### config.mk
export PLATFORM = asap7
export DESIGN_NAME = count_decoder_flat
export DESIGN_NICKNAME = d
export VERILOG_FILES = /design/src/rtl/count_decoder_if.sv /design/src/rtl/count_decoder.sv /design/src/flat_wrapper.sv
export SDC_FILE = /design/constraint.sdc
export NUM_CORES = 1
export LEC_CHECK = 0
export BUFFER_PORTS_ARGS = -buffer_cell BUFx2_ASAP7_75t_R
export CAP_MARGIN = 20
export CORE_MARGIN = 1
export CORE_UTILIZATION = 47
export CORNER = WC
export DETAILED_ROUTE_END_ITERATION = 8
export PLACE_DENSITY = 0.74
export SLEW_MARGIN = 10
export SYNTH_ARGS = -nofsm -noshare
export SYNTH_HDL_FRONTEND = slang
export SYNTH_SLANG_ARGS = --single-unit
### constraint.sdc
# times in ps, capacitances in fF
create_clock -name clk -period 820 [get_ports clk]
set_clock_uncertainty 20 [all_clocks]
set_input_delay 164 -clock clk [delete_from_list [all_inputs] [get_ports clk]]
set_output_delay 164 -clock clk [all_outputs]
set_load 0.5 [all_outputs]
### src/rtl/count_decoder_if.sv
// Sample/result bundle for the 2-bit up/down count decoder.
// Master drives samples; slave returns decoded motion and error status.
interface count_decoder_if #(
  parameter int POS_W = 8,
  parameter int ERR_W = 4
);
  logic                    valid;
  logic [1:0]              count;
  logic                    clear;
  logic                    dir_up;
  logic                    dir_down;
  logic signed [POS_W-1:0] position;
  logic                    err_jump;
  logic [ERR_W-1:0]        err_count;
  logic                    locked;

  modport master (
    output valid, count, clear,
    input  dir_up, dir_down, position,
    input  err_jump, err_count, locked
  );

  modport slave (
    input  valid, count, clear,
    output dir_up, dir_down, position,
    output err_jump, err_count, locked
  );
endinterface

### src/rtl/count_decoder.sv
// Tracks a 2-bit up/down counter as a signed position with
// illegal-jump detection and two-sample resynchronisation.
module count_decoder #(
  parameter int POS_W = 8,
  parameter int ERR_W = 4
) (
  input logic             clk,
  input logic             reset,
  count_decoder_if.slave  bus
);

  typedef enum logic [1:0] {
    IDLE   = 2'd0,
    TRACK  = 2'd1,
    RESYNC = 2'd2
  } state_t;

  state_t             state_q, state_d;
  logic [1:0]         prev_q, prev_d;
  logic               streak_q, streak_d;
  logic [POS_W-1:0]   pos_q, pos_d;
  logic [ERR_W-1:0]   err_q, err_d;
  logic               up_q, up_d;
  logic               dn_q, dn_d;
  logic               jump_q, jump_d;

  logic [1:0]         delta;
  logic               is_hold, is_up;
  logic               is_dn, is_bad;
  logic [ERR_W-1:0]   err_inc;

  assign delta   = bus.count - prev_q;
  assign is_hold = (delta == 2'd0);
  assign is_up   = (delta == 2'd1);
  assign is_bad  = (delta == 2'd2);
  assign is_dn   = (delta == 2'd3);
  assign err_inc = (&err_q) ? err_q
                 : err_q + ERR_W'(1);

  always_comb begin
    state_d  = state_q;
    prev_d   = prev_q;
    streak_d = streak_q;
    pos_d    = pos_q;
    err_d    = err_q;
    up_d     = up_q;
    dn_d     = dn_q;
    jump_d   = 1'b0;
    if (bus.clear) begin
      state_d  = IDLE;
      prev_d   = 2'd0;
      streak_d = 1'b0;
      pos_d    = '0;
      err_d    = '0;
      up_d     = 1'b0;
      dn_d     = 1'b0;
    end else if (bus.valid) begin
      prev_d = bus.count;
      up_d   = 1'b0;
      dn_d   = 1'b0;
      unique case (state_q)
        IDLE: begin
          state_d  = TRACK;
          streak_d = 1'b0;
        end
        TRACK: begin
          unique case (1'b1)
            is_hold: ;
            is_up: begin
              pos_d = pos_q + POS_W'(1);
              up_d  = 1'b1;
            end
            is_dn: begin
              pos_d = pos_q - POS_W'(1);
              dn_d  = 1'b1;
            end
            is_bad: begin
              jump_d   = 1'b1;
              err_d    = err_inc;
              state_d  = RESYNC;
              streak_d = 1'b0;
            end
            default: ;
          endcase
        end
        RESYNC: begin
          // second legal sample in a row re-locks but is not applied
          if (is_bad) begin
            jump_d   = 1'b1;
            err_d    = err_inc;
            streak_d = 1'b0;
          end else if (streak_q) begin
            state_d  = TRACK;
            streak_d = 1'b0;
          end else begin
            streak_d = 1'b1;
          end
        end
        default: begin
          state_d  = IDLE;
          streak_d = 1'b0;
        end
      endcase
    end
  end

  always_ff @(posedge clk or negedge reset) begin
    if (!reset) begin
      state_q  <= IDLE;
      prev_q   <= 2'd0;
      streak_q <= 1'b0;
      pos_q    <= '0;
      err_q    <= '0;
      up_q     <= 1'b0;
      dn_q     <= 1'b0;
      jump_q   <= 1'b0;
    end else begin
      state_q  <= state_d;
      prev_q   <= prev_d;
      streak_q <= streak_d;
      pos_q    <= pos_d;
      err_q    <= err_d;
      up_q     <= up_d;
      dn_q     <= dn_d;
      jump_q   <= jump_d;
    end
  end

  assign bus.position  = pos_q;
  assign bus.err_count = err_q;
  assign bus.dir_up    = up_q;
  assign bus.dir_down  = dn_q;
  assign bus.err_jump  = jump_q;
  assign bus.locked    = (state_q == TRACK);

endmodule

### src/flat_wrapper.sv
// flat-port wrapper written by rule: the top's interface ports become plain ports
module count_decoder_flat 
#(
  parameter int POS_W = 8,
  parameter int ERR_W = 4
)
  (clk, reset, bus_valid, bus_count, bus_clear, bus_dir_up, bus_dir_down, bus_position, bus_err_jump, bus_err_count, bus_locked);
  count_decoder_if #(.POS_W(POS_W), .ERR_W(ERR_W)) bus_i ();
  input logic clk;
  input logic reset;
  input wire logic [$bits(bus_i.valid)-1:0] bus_valid;
  input wire logic [$bits(bus_i.count)-1:0] bus_count;
  input wire logic [$bits(bus_i.clear)-1:0] bus_clear;
  output wire logic [$bits(bus_i.dir_up)-1:0] bus_dir_up;
  output wire logic [$bits(bus_i.dir_down)-1:0] bus_dir_down;
  output wire logic [$bits(bus_i.position)-1:0] bus_position;
  output wire logic [$bits(bus_i.err_jump)-1:0] bus_err_jump;
  output wire logic [$bits(bus_i.err_count)-1:0] bus_err_count;
  output wire logic [$bits(bus_i.locked)-1:0] bus_locked;
  assign bus_i.valid = bus_valid;
  assign bus_i.count = bus_count;
  assign bus_i.clear = bus_clear;
  assign bus_dir_up = bus_i.dir_up;
  assign bus_dir_down = bus_i.dir_down;
  assign bus_position = bus_i.position;
  assign bus_err_jump = bus_i.err_jump;
  assign bus_err_count = bus_i.err_count;
  assign bus_locked = bus_i.locked;
  count_decoder #(.POS_W(POS_W), .ERR_W(ERR_W)) u_core (.clk(clk), .reset(reset), .bus(bus_i));
endmodule
==> impl_results.md, run 1 <==
* R2R Setup Slk at 205 ps
* WL M2 at 122 um
* First-pass GRT wire length at 572 um
* Wirelength per Cell at 1.567 um
* Slew @ Worst Pin at 134.3 ps
* Area growth from synthesis to layout at 17.81%
* Net switching power at 0.01619 mW
* Pin count of the biggest net entering global routing at 21
* Rel. slew slack at 0.5804
* Internal power at 0.02841 mW
* Largest family of logic cells by synthesized area: simple AND/OR/NAND/NOR gates
* Post-route DRC violation count at 0
* Hold WS at 74.12 ps
* Core ar. at 39.57 um2
* H-Tree Depth at 1
* Mapped Cells at 142
* WL M3 at 188 um
* Final Power at 0.04483 mW
* Final #Nets at 186
* Detailed Place HPWL at 280.8 um
* Clk pwr share at 0.288
* Synth area leaders: DFFASRHQNx1 39%, INVx1 4.9%, AO21x1 4.5%
* FP Rows at 23
* Final number of setup-violating endpoints at 0
* Die height at 8.437 um
* Part of the cycle the worst path needs at 0.7536
* Peak VDD IR at 0.6514 mV
* Die width at 8.437 um
* Final min period at 618.0 ps
* Post-Layout Inst Area at 22.95 um2
* Final wirelength at 351 um
* Clock latency on the worst-skew pair at 68 ps
* Placed inst area at 22.56 um2
* Synth area leader: DFFASRHQNx1
* Post-synth top area share at 0.3892
* RSZ-0062 raised after global routing: false
* Sw frac at 0.3612
* Fraction of layout cells with a size suffix above 1 at 0.3090
* Deepest clock path buffer count at 2
* Register bit count reported by yosys at 20
* Pins Over Slew Limit at 0
* Power share of the combinational group at 0.353
* Num CTS Buffers at 3
* Root Driver: BUFx2
* Hold path cells at 1
* Post-synthesis sequential area ratio at 0.3892
* Crit Path Class: input port to flip-flop
* Max FO, Critical Path at 9
* Post-synth top flop: DFFASRHQNx1
* Final ANT Viol Nets at 0
* Worst hold-check path type: flip-flop to flip-flop
* Gpl congestion at 0.5091
* XOR/XNOR Fraction of Synth Area at 0.06811
* Reg2Reg Depth at 9
* Initial Util at 0.4923
* Syn Area/Cell at 0.1372 um2
* Worst EP arrival at 640 ps
* Number of global-route vias before repair at 1283
* Simple-Gate Fraction of Synth Area at 0.2275
* Compound-Gate Fraction of Synth Area at 0.2148
* Post-synthesis adder-cell area fraction at 0.01048
* Synth unique cells at 35
* Setup TNS Final at 0 ps
* Post-CTS setup buffers at 0
* Post-CTS Resized at 0
* Power Density at 1954 nW/um2
* Max Freq at 1618 MHz
* Register share of total power at 0.359
* Initial drt markers at 26
* # diodes at 0
* Final Hold Vio Count at 0
* Worst Slack Setup Final at 202.0 ps
* Async SR Flop Fraction at 1.000
* Fillers at 217
* Worst EP required at 842 ps
* Die area at 71.18 um2
* Static Leakage at 228.5 nW
* Initial DRT Pass Iterations at 2
* Area occupied by registers at 7.582 um2
* Global-route usage over all layers at 0.06383
* Hold Buf Count CTS at 0
* Multi-input gate area at 10.15 um2
* CTS tree: built
* Clock sink count at 20
* # IOs at 22
* Status: completed
* Dpl ws at 129.4 ps
* DR vias at 1417
* Vias per inst at 6.326
* CP endpoint kind: flip-flop
* Port buffer count at 21
* Clk slew on worst S/H paths at 52 ps
* Post-synthesis cell area at 19.48 um2
* GRT overflow at 0
* Critical path startpoint category: input port
* MaxCap Viol Count at 0
* Yosys warns at 1
* M4 Wirelength at 31 um
sequential cells by signal, summed over array words and instances (netlist names):
signal                cells
u_core.prev_q             2
u_core.bus.err_count      4
u_core.bus.position       8
u_core.bus.dir_down       1
u_core.state_q            2
u_core.bus.err_jump       1
u_core.streak_q           1
u_core.bus.dir_up         1
power groups by stage:
stage / clock network, mW / registers [mW] / logic (mW)
floorplan: 0 / 0.0161 / 0.0137
detailed placement: 0 / 0.0166 / 0.0158
global placement: 0 / 0.0165 / 0.0156
CTS: 0.0133 / 0.0161 / 0.0158
finish: 0.0129 / 0.0161 / 0.0158
global route: 0.0136 / 0.0162 / 0.0166
stage by stage:
| stage | util | cells |
|---|---|---|
| final | 0.5800 | 224 |
| after detailed placement | 0.5700 | 220 |
| after global routing | 0.5800 | 224 |
| after global placement | 0.5700 | 220 |
| after floorplan | - | 161 |
| after CTS | 0.5800 | 224 |
cell usage after synthesis, types with 2 or more instances:
cell type	number
AO21x1	10
AOI21x1	6
AND3x1	7
XNOR2x2	3
OA211x2	4
DFFASRHQNx1	20
AO32x1	2
AO22x1	2
AO22x2	4
BUFx3	3
AND5x1	2
OA21x2	3
XOR2x2	2
NOR2x1	2
INVx2	2
OR3x1	4
OAI21x1	3
AND4x1	4
OR4x1	7
BUFx2	5
AND2x2	5
OR4x2	2
XNOR2x1	2
NAND2x1	6
INVx1	22
path summary, 6_finish.rpt:
check / from / end
min in group asynchronous: reset / u_core.bus.position[6]
setup / recovery: bus_count[1] / u_core.bus.position[6]
max in group asynchronous: reset / u_core.streak_q
hold / removal: u_core.bus.err_count[3] / u_core.bus.err_count[3]
setup reg to reg: u_core.prev_q[1] / u_core.bus.position[6]
hold reg to reg: u_core.bus.err_count[3] / u_core.bus.err_count[3]
placed cells by master (no fill, tap or decap), types with 2 or more instances in the layout:
master,n
BUFx2,24
XNOR2x1,2
DFFASRHQNx1,20
NAND2x1,6
TIEHIx1,20
AO22x2,4
NOR2x1,2
AND2x2,5
AND5x1,2
INVx1,22
OA21x2,3
AO21x1,10
AO32x1,2
OR4x1,7
XNOR2x2,3
AND4x1,4
OA211x2,4
OR3x1,4
AO22x1,2
AOI21x1,6
AND3x1,7
OR4x2,2
XOR2x2,2
INVx2,2
OAI21x1,3
kinds of logic after synthesis:
logic type / after synthesis
other: 1
and+or+nand+nor: 44
xor gates and xnor gates: 8
adders and majority gates: 1
AOI/OAI and AO/OA: 36
DFF: 20
buffers and inverters: 32
layer usage:
metal,vias up,GRT usage,share of wire
M7,-,0,0
M6,0,0,0
M5,0,0.01827,0.028
M4,15,0.01861,0.088
M3,90,0.1385,0.54
M2,775,0.1346,0.35
M1,537,-,-
cell type report:
| class | count | share of cell area |
|---|---|---|
| Multi-Input combinational cell | 89 | 0.4422 |
| Sequential cell | 20 | 0.3304 |
| Timing Repair Buffer | 21 | 0.06671 |
| Tap cell | 46 | 0.05845 |
| Inverter | 24 | 0.04701 |
| Tie cell | 20 | 0.03812 |
| Clock buffer | 4 | 0.01715 |
critical path: stages:
cell     delay [ps]
BUFx2            29
XOR2x1           47
AND3x2           66
NOR2x2           42
FAx1             72
INVx1            34
OR4x1            59
OR4x1            70
NAND2x1          21
AO22x2           34
Note: power is estimated with default switching activity, not from simulation.
==> run 2, diff against run 1 <==
--- a/config.mk
+++ b/config.mk
@@ -5,6 +5,7 @@
 export SDC_FILE = /design/constraint.sdc
 export NUM_CORES = 1
 export LEC_CHECK = 0
+export ABC_AREA = 1
 export BUFFER_PORTS_ARGS = -buffer_cell BUFx2_ASAP7_75t_R
 export CAP_MARGIN = 20
 export CORE_MARGIN = 1
==> constraint.sdc (replaced) <==
# times in ps, capacitances in fF
create_clock -name clk -period 575 [get_ports clk]
set_clock_uncertainty 20 [all_clocks]
set_input_delay 115 -clock clk [delete_from_list [all_inputs] [get_ports clk]]
set_output_delay 115 -clock clk [all_outputs]
set_load 0.5 [all_outputs]
==> impl_results.md, run 2 <==
* Synth unique cells at 27 (was 35)
* Synth top cells by count: 32 x INVx1, 20 x DFFASRHQNx1, 15 x NOR2x1 (was 22 x INVx1, 20 x DFFASRHQNx1, 10 x AO21x1)
* # IOs at 22 (unchanged)
* Port buffer count at 21 (unchanged)
* Register bit count reported by yosys at 20 (unchanged)
* Hold WS at 33.32 ps (was 74.12 ps)
* Final std cells w/o fill at 254 (was 224)
* MaxCap Viol Count at 0 (unchanged)
* CTS tree: built (unchanged)
* Critical path startpoint: u_core.prev_q[0] (was bus_count[1])
* CP endpoint kind: flip-flop (unchanged)
* Synth area leader: DFFASRHQNx1 (unchanged)
* Vias per inst at 5.776 (was 6.326)
* Clock latency on the worst-skew pair at 70 ps (was 68 ps)
* Post-CTS Resized at 0 (unchanged)
* Syn Area/Cell at 0.1268 um2 (was 0.1372 um2)
* Final ANT Viol Nets at 0 (unchanged)
* Synth area leaders: DFFASRHQNx1 36%, XOR2x2 6.9%, INVx1 6.7% (was DFFASRHQNx1 39%, INVx1 4.9%, AO21x1 4.5%)
* H-Tree Depth at 1 (unchanged)
* # diodes at 0 (unchanged)
* Commonest non-fill, non-tap cell in the layout: INVx1 (was BUFx2)
* Die height at 8.651 um (was 8.437 um)
* Placed Instances at 250 (was 220)
* RSZ-0062 raised after global routing: false (unchanged)
* Status: completed (unchanged)
* FP Rows at 24 (was 23)
* Part of the cycle the worst path needs at 0.9567
* Peak VDD IR at 0.9154 mV (was 0.6514 mV)
* Worst hold-check path type: input port to asynchronous set/reset pin (was flip-flop to flip-flop)
* Worst EP arrival at 573 ps (was 640 ps)
* Clock sink count at 20 (unchanged)
* Deepest clock path buffer count at 2 (unchanged)
* GRT overflow at 0 (unchanged)
* Gpl congestion at 0.4930 (was 0.5091)
* Root Driver: BUFx2 (unchanged)
* Max FO, Critical Path at 9 (unchanged)
* Slowest CP cell: DFFASRHQNx1 (was FAx1)
* Yosys warns at 1 (unchanged)
* Critical path buffer and inverter count at 2 (unchanged)
* Final min period at 550.1 ps
* Pin count of the biggest net entering global routing at 21 (unchanged)
* Max Freq at 1818 MHz
* Initial Util at 0.4870 (was 0.4923)
* Core ar. at 42.69 um2 (was 39.57 um2)
* Rel. slew slack at 0.5746 (was 0.5804)
* Static Leakage at 247.4 nW (was 228.5 nW)
* Post-route DRC violation count at 0 (unchanged)
* Critical path startpoint category: flip-flop (was input port)
* Post-synth top area share at 0.3647 (was 0.3892)
* Die width at 8.651 um (was 8.437 um)
* Post-CTS setup buffers at 0 (unchanged)
* Power Density at 4307 nW/um2 (was 1954 nW/um2)
* Initial drt markers at 34 (was 26)
* Most frequent cells in the layout: 32 x INVx1, 28 x BUFx2, 20 x DFFASRHQNx1, 20 x TIEHIx1, 15 x NOR2x1 (was 24 x BUFx2, 22 x INVx1, 20 x DFFASRHQNx1, 20 x TIEHIx1, 10 x AO21x1)
* Cell Chain, Critical Path: NOR2x2 -> INVx1 -> NAND2x1 -> AOI21x1 -> BUFx2 -> XOR2x2 -> NAND2x1 -> OAI21x1 -> AOI21x1 -> OAI21x1 -> OAI21x1 (was BUFx2 -> XOR2x1 -> AND3x2 -> NOR2x2 -> FAx1 -> INVx1 -> OR4x1 -> OR4x1 -> NAND2x1 -> AO22x2)
* Clk slew on worst S/H paths at 56 ps (was 52 ps)
* Pins Over Slew Limit at 0 (unchanged)
* Num CTS Buffers at 3 (unchanged)
* Most used cell, CP: OAI21x1 (was OR4x1)
* Detailed Place HPWL at 280.5 um (was 280.8 um)
* Post-synthesis cell area at 20.79 um2 (was 19.48 um2)
* Final wirelength at 342 um (was 351 um)
* Max FFs per register at 8 (unchanged)
* Fraction of layout cells with a size suffix above 1 at 0.2961 (was 0.3090)
* Final Hold Vio Count at 0 (unchanged)
* Die area at 74.84 um2 (was 71.18 um2)
* Async SR Flop Fraction at 1.000 (unchanged)
* Final design utilization at 0.5768 (was 0.5800)
* RR Startpoint: u_core.prev_q[0] (was u_core.prev_q[1])
* Number of global-route vias before repair at 1426 (was 1283)
* First-pass GRT wire length at 609 um (was 572 um)
* Worst path max stage delay at 121 ps (was 72 ps)
* Setup TNS Final at 0 ps (unchanged)
* Final Power at 0.1061 mW (was 0.04483 mW)
* Post-synth top flop: DFFASRHQNx1 (unchanged)
* Delay-heaviest family, CP: compound AO/OA/AOI/OAI gates (was simple AND/OR/NAND/NOR gates)
* Wirelength per Cell at 1.346 um (was 1.567 um)
* Worst EP required at 598 ps (was 842 ps)
* Fillers at 250 (was 217)
* Initial DRT Pass Iterations at 2 (unchanged)
* Global-route usage over all layers at 0.06242 (was 0.06383)
* Crit Path Class: flip-flop to flip-flop (was input port to flip-flop)
* Mapped Cells at 164 (was 142)
* Area growth from synthesis to layout at 18.44% (was 17.81%)
* Hold Buf Count CTS at 0 (unchanged)
* Final number of setup-violating endpoints at 0 (unchanged)
* DR vias at 1467 (was 1417)
* Final #Nets at 214 (was 186)
* Slew @ Worst Pin at 136.1 ps (was 134.3 ps)
* Post-synthesis sequential area ratio at 0.3647 (was 0.3892)
* Most frequent cell after synthesis: INVx1 (unchanged)
-- run 2: changes by cell type after synthesis, moves of 5 or more --
cell / delta
NOR2x1: +13
INVx1: +10
NAND2x1: +5
XOR2x2: +7
OR4x1: -7
OAI21x1: +7
-- run 2: stage by stage --
| stage | cell area (um2) | setup WS [ps] |
|---|---|---|
| final | 24.63 | 24.88 |
| after floorplan | 21.62 | 79.81 |
| after global placement | 24.33 | 9.901 |
| after CTS | 24.63 | 25.04 |
| after detailed placement | 24.33 | 6.192 |
| after global routing | 24.63 | 2.813 |
-- run 2: cell families after synthesis --
kind of cell	Yosys count	synth area share
AND/OR/NAND/NOR	51	0.2349
buffers and inverters	41	0.1003
AO/OA/AOI/OAI	39	0.2027
flip-flops	20	0.3647
XOR/XNOR	11	0.08555
adder cells (fa/ha/maj)	1	0.009818
other	1	0.002104
-- run 2: power breakdown --
group	leakage, nW	internal, mW	switching (mW)
sequential	39.0	0.0301	0.00499
combinational	205	0.0269	0.0288
clock	3.89	0.00483	0.0103
-- run 2: final timing paths --
check | to | cells after the start | slack, ps
hold reg to reg | u_core.bus.dir_down | 2 | 80
hold / removal | u_core.prev_q[1] | 1 | 33
setup / recovery | u_core.bus.position[6] | 11 | 25
setup reg to reg | u_core.bus.position[6] | 11 | 25
min in group clk | u_core.prev_q[0] | 2 | 53
max in group asynchronous | u_core.bus.position[1] | 1 | 464
-- run 2: layout make-up --
cell class / count / area [um2] / area share
well taps: 48 / 1.400 / 0.05684
inverters: 35 / 1.575 / 0.06394
clock inverters: 1 / 0.07290 / 0.002960
clock buffers: 3 / 0.2187 / 0.008881
multi-input cells: 102 / 11.08 / 0.4500
flip-flops and latches: 20 / 7.582 / 0.3079
repair buffers: 25 / 1.823 / 0.07401
tie cells: 20 / 0.8748 / 0.03552
-- run 2: metal layers --
layer | GRT usage | wire length [um]
M2 | 0.1383 | 125
M4 | 0.01252 | 28
M6 | 0 | 0
M3 | 0.1258 | 172
M7 | 0 | 0
M5 | 0.02680 | 17
==> run 3, diff against run 2 <==
==> constraint.sdc (replaced) <==
# times in ps, capacitances in fF
create_clock -name clk -period 575 [get_ports clk]
set_clock_uncertainty 20 [all_clocks]
set_input_delay 86.25 -clock clk [delete_from_list [all_inputs] [get_ports clk]]
set_output_delay 86.25 -clock clk [all_outputs]
set_load 0.5 [all_outputs]
==> impl_results.md, run 3 (synthesis gave the netlist of run 2 again) <==
* GRT overflow at 0 (unchanged)
* Final Hold Vio Count at 0 (unchanged)
* Internal power at 0.06142 mW (was 0.06178 mW)
* Net switching power at 0.04372 mW (was 0.04403 mW)
* Final number of setup-violating endpoints at 0 (unchanged)
* Static Leakage at 244.6 nW (was 247.4 nW)
* Post-route DRC violation count at 0 (unchanged)
* Fraction of layout cells with a size suffix above 1 at 0.2857 (was 0.2961)
* CTS tree: built (unchanged)
* Wirelength per Cell at 1.351 um (was 1.346 um)
* H-Tree Depth at 1 (unchanged)
* Setup TNS Final at 0 ps (unchanged)
* WL M3 at 168 um (was 172 um)
* DR vias at 1437 (was 1467)
* Detailed Place HPWL at 272.8 um (was 280.5 um)
* Die width at 8.651 um (unchanged)
* Status: completed (unchanged)
* Register share of total power at 0.333 (was 0.331)
* # IOs at 22 (unchanged)
* Clock latency on the worst-skew pair at 70 ps (about the same)
* Rel. slew slack at 0.5588 (was 0.5746)
* Reg2Reg Depth at 10 (was 11)
* Final Power at 0.1054 mW (was 0.1061 mW)
* WL M2 at 135 um (was 125 um)
* Worst hold-check path type: input port to asynchronous set/reset pin (unchanged)
* Initial Util at 0.4870 (unchanged)
* M4 Wirelength at 17 um (was 28 um)
* Max Freq at 1846 MHz (was 1818 MHz)
* Pins Over Slew Limit at 0 (unchanged)
* Final #Nets at 211 (was 214)
* Pin count of the biggest net entering global routing at 21 (unchanged)
* Fillers at 253 (was 250)
* Area occupied by registers at 7.582 um2 (unchanged)
* Worst path max stage delay at 119 ps (was 121 ps)
* Die area at 74.84 um2 (unchanged)
* Worst Slack Setup Final at 33.24 ps (was 24.88 ps)
* # diodes at 0 (unchanged)
* Clk pwr share at 0.143 (was 0.142)
* Post-CTS Resized at 0 (unchanged)
* R2R Setup Slk at 33 ps (was 25 ps)
* Initial drt markers at 15 (was 34)
* RR Startpoint: u_core.prev_q[0] (unchanged)
* Slew @ Worst Pin at 141.2 ps (was 136.1 ps)
* Hold WS at 5.530 ps (was 33.32 ps)
* Global-route usage over all layers at 0.05888 (was 0.06242)
* Worst r2r dst: u_core.bus.position[5] (was u_core.bus.position[6])
* Max FFs per register at 8 (unchanged)
* Most frequent cells in the layout: 32 x INVx1, 25 x BUFx2, 20 x DFFASRHQNx1, 20 x TIEHIx1, 15 x NOR2x1 (was 32 x INVx1, 28 x BUFx2, 20 x DFFASRHQNx1, 20 x TIEHIx1, 15 x NOR2x1)
* Final min period at 541.8 ps (was 550.1 ps)
* Crit Path Class: flip-flop to flip-flop (unchanged)
* Max FO, Critical Path at 9 (unchanged)
* Num CTS Buffers at 3 (unchanged)
* Area growth from synthesis to layout at 17.39% (was 18.44%)
* Sw frac at 0.4149 (was 0.4152)
* Slowest CP cell: DFFASRHQNx1 (unchanged)
* Commonest non-fill, non-tap cell in the layout: INVx1 (unchanged)
* Cell Chain, Critical Path: NOR2x2 -> INVx1 -> NAND2x1 -> AOI21x1 -> NOR2x1 -> OAI21x1 -> NOR2x1 -> NOR2x1 -> XOR2x2 -> AO21x2 (was NOR2x2 -> INVx1 -> NAND2x1 -> AOI21x1 -> BUFx2 -> XOR2x2 -> NAND2x1 -> OAI21x1 -> AOI21x1 -> OAI21x1 -> OAI21x1)
* Number of global-route vias before repair at 1395 (was 1426)
* FP Rows at 24 (unchanged)
* Gpl congestion at 0.4830 (was 0.4930)
* Multi-input gate area at 11.08 um2 (unchanged)
* Deepest clock path buffer count at 2 (unchanged)
* CP endpoint kind: flip-flop (unchanged)
* Port buffer count at 21 (unchanged)
* Clk slew on worst S/H paths at 56 ps (about the same)
* Final wirelength at 339 um (was 342 um)
* Vias per inst at 5.725 (was 5.776)
* Final ANT Viol Nets at 0 (unchanged)
* Post-CTS setup buffers at 0 (unchanged)
* Initial DRT Pass Iterations at 3 (was 2)
* Part of the cycle the worst path needs at 0.9422 (was 0.9567)
* Critical path startpoint category: flip-flop (unchanged)
* Peak VDD IR at 0.9395 mV (was 0.9154 mV)
* Dpl ws at 36.55 ps (was 6.192 ps)
* Power Density at 4318 nW/um2 (was 4307 nW/um2)
* MaxCap Viol Count at 0 (unchanged)
* Hold Buf Count CTS at 0 (unchanged)
* Most used cell, CP: NOR2x1 (was OAI21x1)
* Root Driver: BUFx2 (unchanged)
* Clock sink count at 20 (unchanged)
* Core ar. at 42.69 um2 (unchanged)
* Die height at 8.651 um (unchanged)
* Worst EP required at 599 ps (was 598 ps)
* First-pass GRT wire length at 579 um (was 609 um)
* Final design utilization at 0.5717 (was 0.5768)
* Worst EP arrival at 566 ps (was 573 ps)
* Power share of the combinational group at 0.524 (was 0.527)
* RSZ-0062 raised after global routing: false (unchanged)
==> run 3: changes by cell type in the layout (fill, tap and decap cells not counted) <==
cell   delta
BUFx2     -3
==> run 3: cell type report <==
cell class                 instances  share of cell area
clock buffer                       3            0.008961
clock inverter                     1            0.002987
inverter                          35             0.06452
multi-input combinational        102              0.4540
sequential                        20              0.3106
tap                               48             0.05735
tie                               20             0.03584
timing repair buffer              22             0.06571
==> run 3: power by group through the flow <==
stage          Sequential [mW]  Clock, mW  Combinational (mW)
2_1_floorplan           0.0353          0              0.0460
3_3_place_gp            0.0359          0              0.0552
3_5_place_dp            0.0358          0              0.0554
4_1_cts                 0.0351     0.0157              0.0556
5_1_grt                 0.0356     0.0166              0.0583
6_report                0.0351     0.0151              0.0552
==> run 3: worst max-delay path by stage <==
stage / start / end / cells after the start
2_1_floorplan: u_core.prev_q[1] / u_core.bus.position[7] / 11
3_3_place_gp: bus_count[0] / u_core.bus.position[7] / 12
4_1_cts: u_core.prev_q[1] / u_core.bus.position[6] / 10
6_report: u_core.prev_q[0] / u_core.bus.position[5] / 10
5_1_grt: u_core.prev_q[0] / u_core.bus.position[6] / 11
3_5_place_dp: bus_count[1] / u_core.bus.position[7] / 11
==> run 3: critical path, delay by kind of cell, from the launching register on <==
family | cells | cell delay [ps]
AO/OA/AOI/OAI | 3 | 140
AND/OR/NAND/NOR | 5 | 171
XOR/XNOR | 1 | 34
flip-flops | 1 | 119
buffers and inverters | 1 | 29
==> run 3: metal layers <==
| layer | vias to the layer above | share of wire | GRT usage |
|---|---|---|---|
| M5 | 0 | 0.050 | 0.02566 |
| M4 | 22 | 0.050 | 0.01198 |
| M3 | 48 | 0.50 | 0.1229 |
| M6 | 0 | 0 | 0 |
| M7 | - | 0 | 0 |
| M2 | 796 | 0.40 | 0.1251 |
| M1 | 571 | - | - |
==> run 3: stage by stage <==
| stage | std cells | cell area [um2] |
|---|---|---|
| 5_1_grt | 251 | 24.41 |
| 6_report | 251 | 24.41 |
| 3_5_place_dp | 247 | 24.12 |
| 4_1_cts | 251 | 24.41 |
| 3_3_place_gp | 247 | 24.12 |
| 2_1_floorplan | 183 | 21.62 |
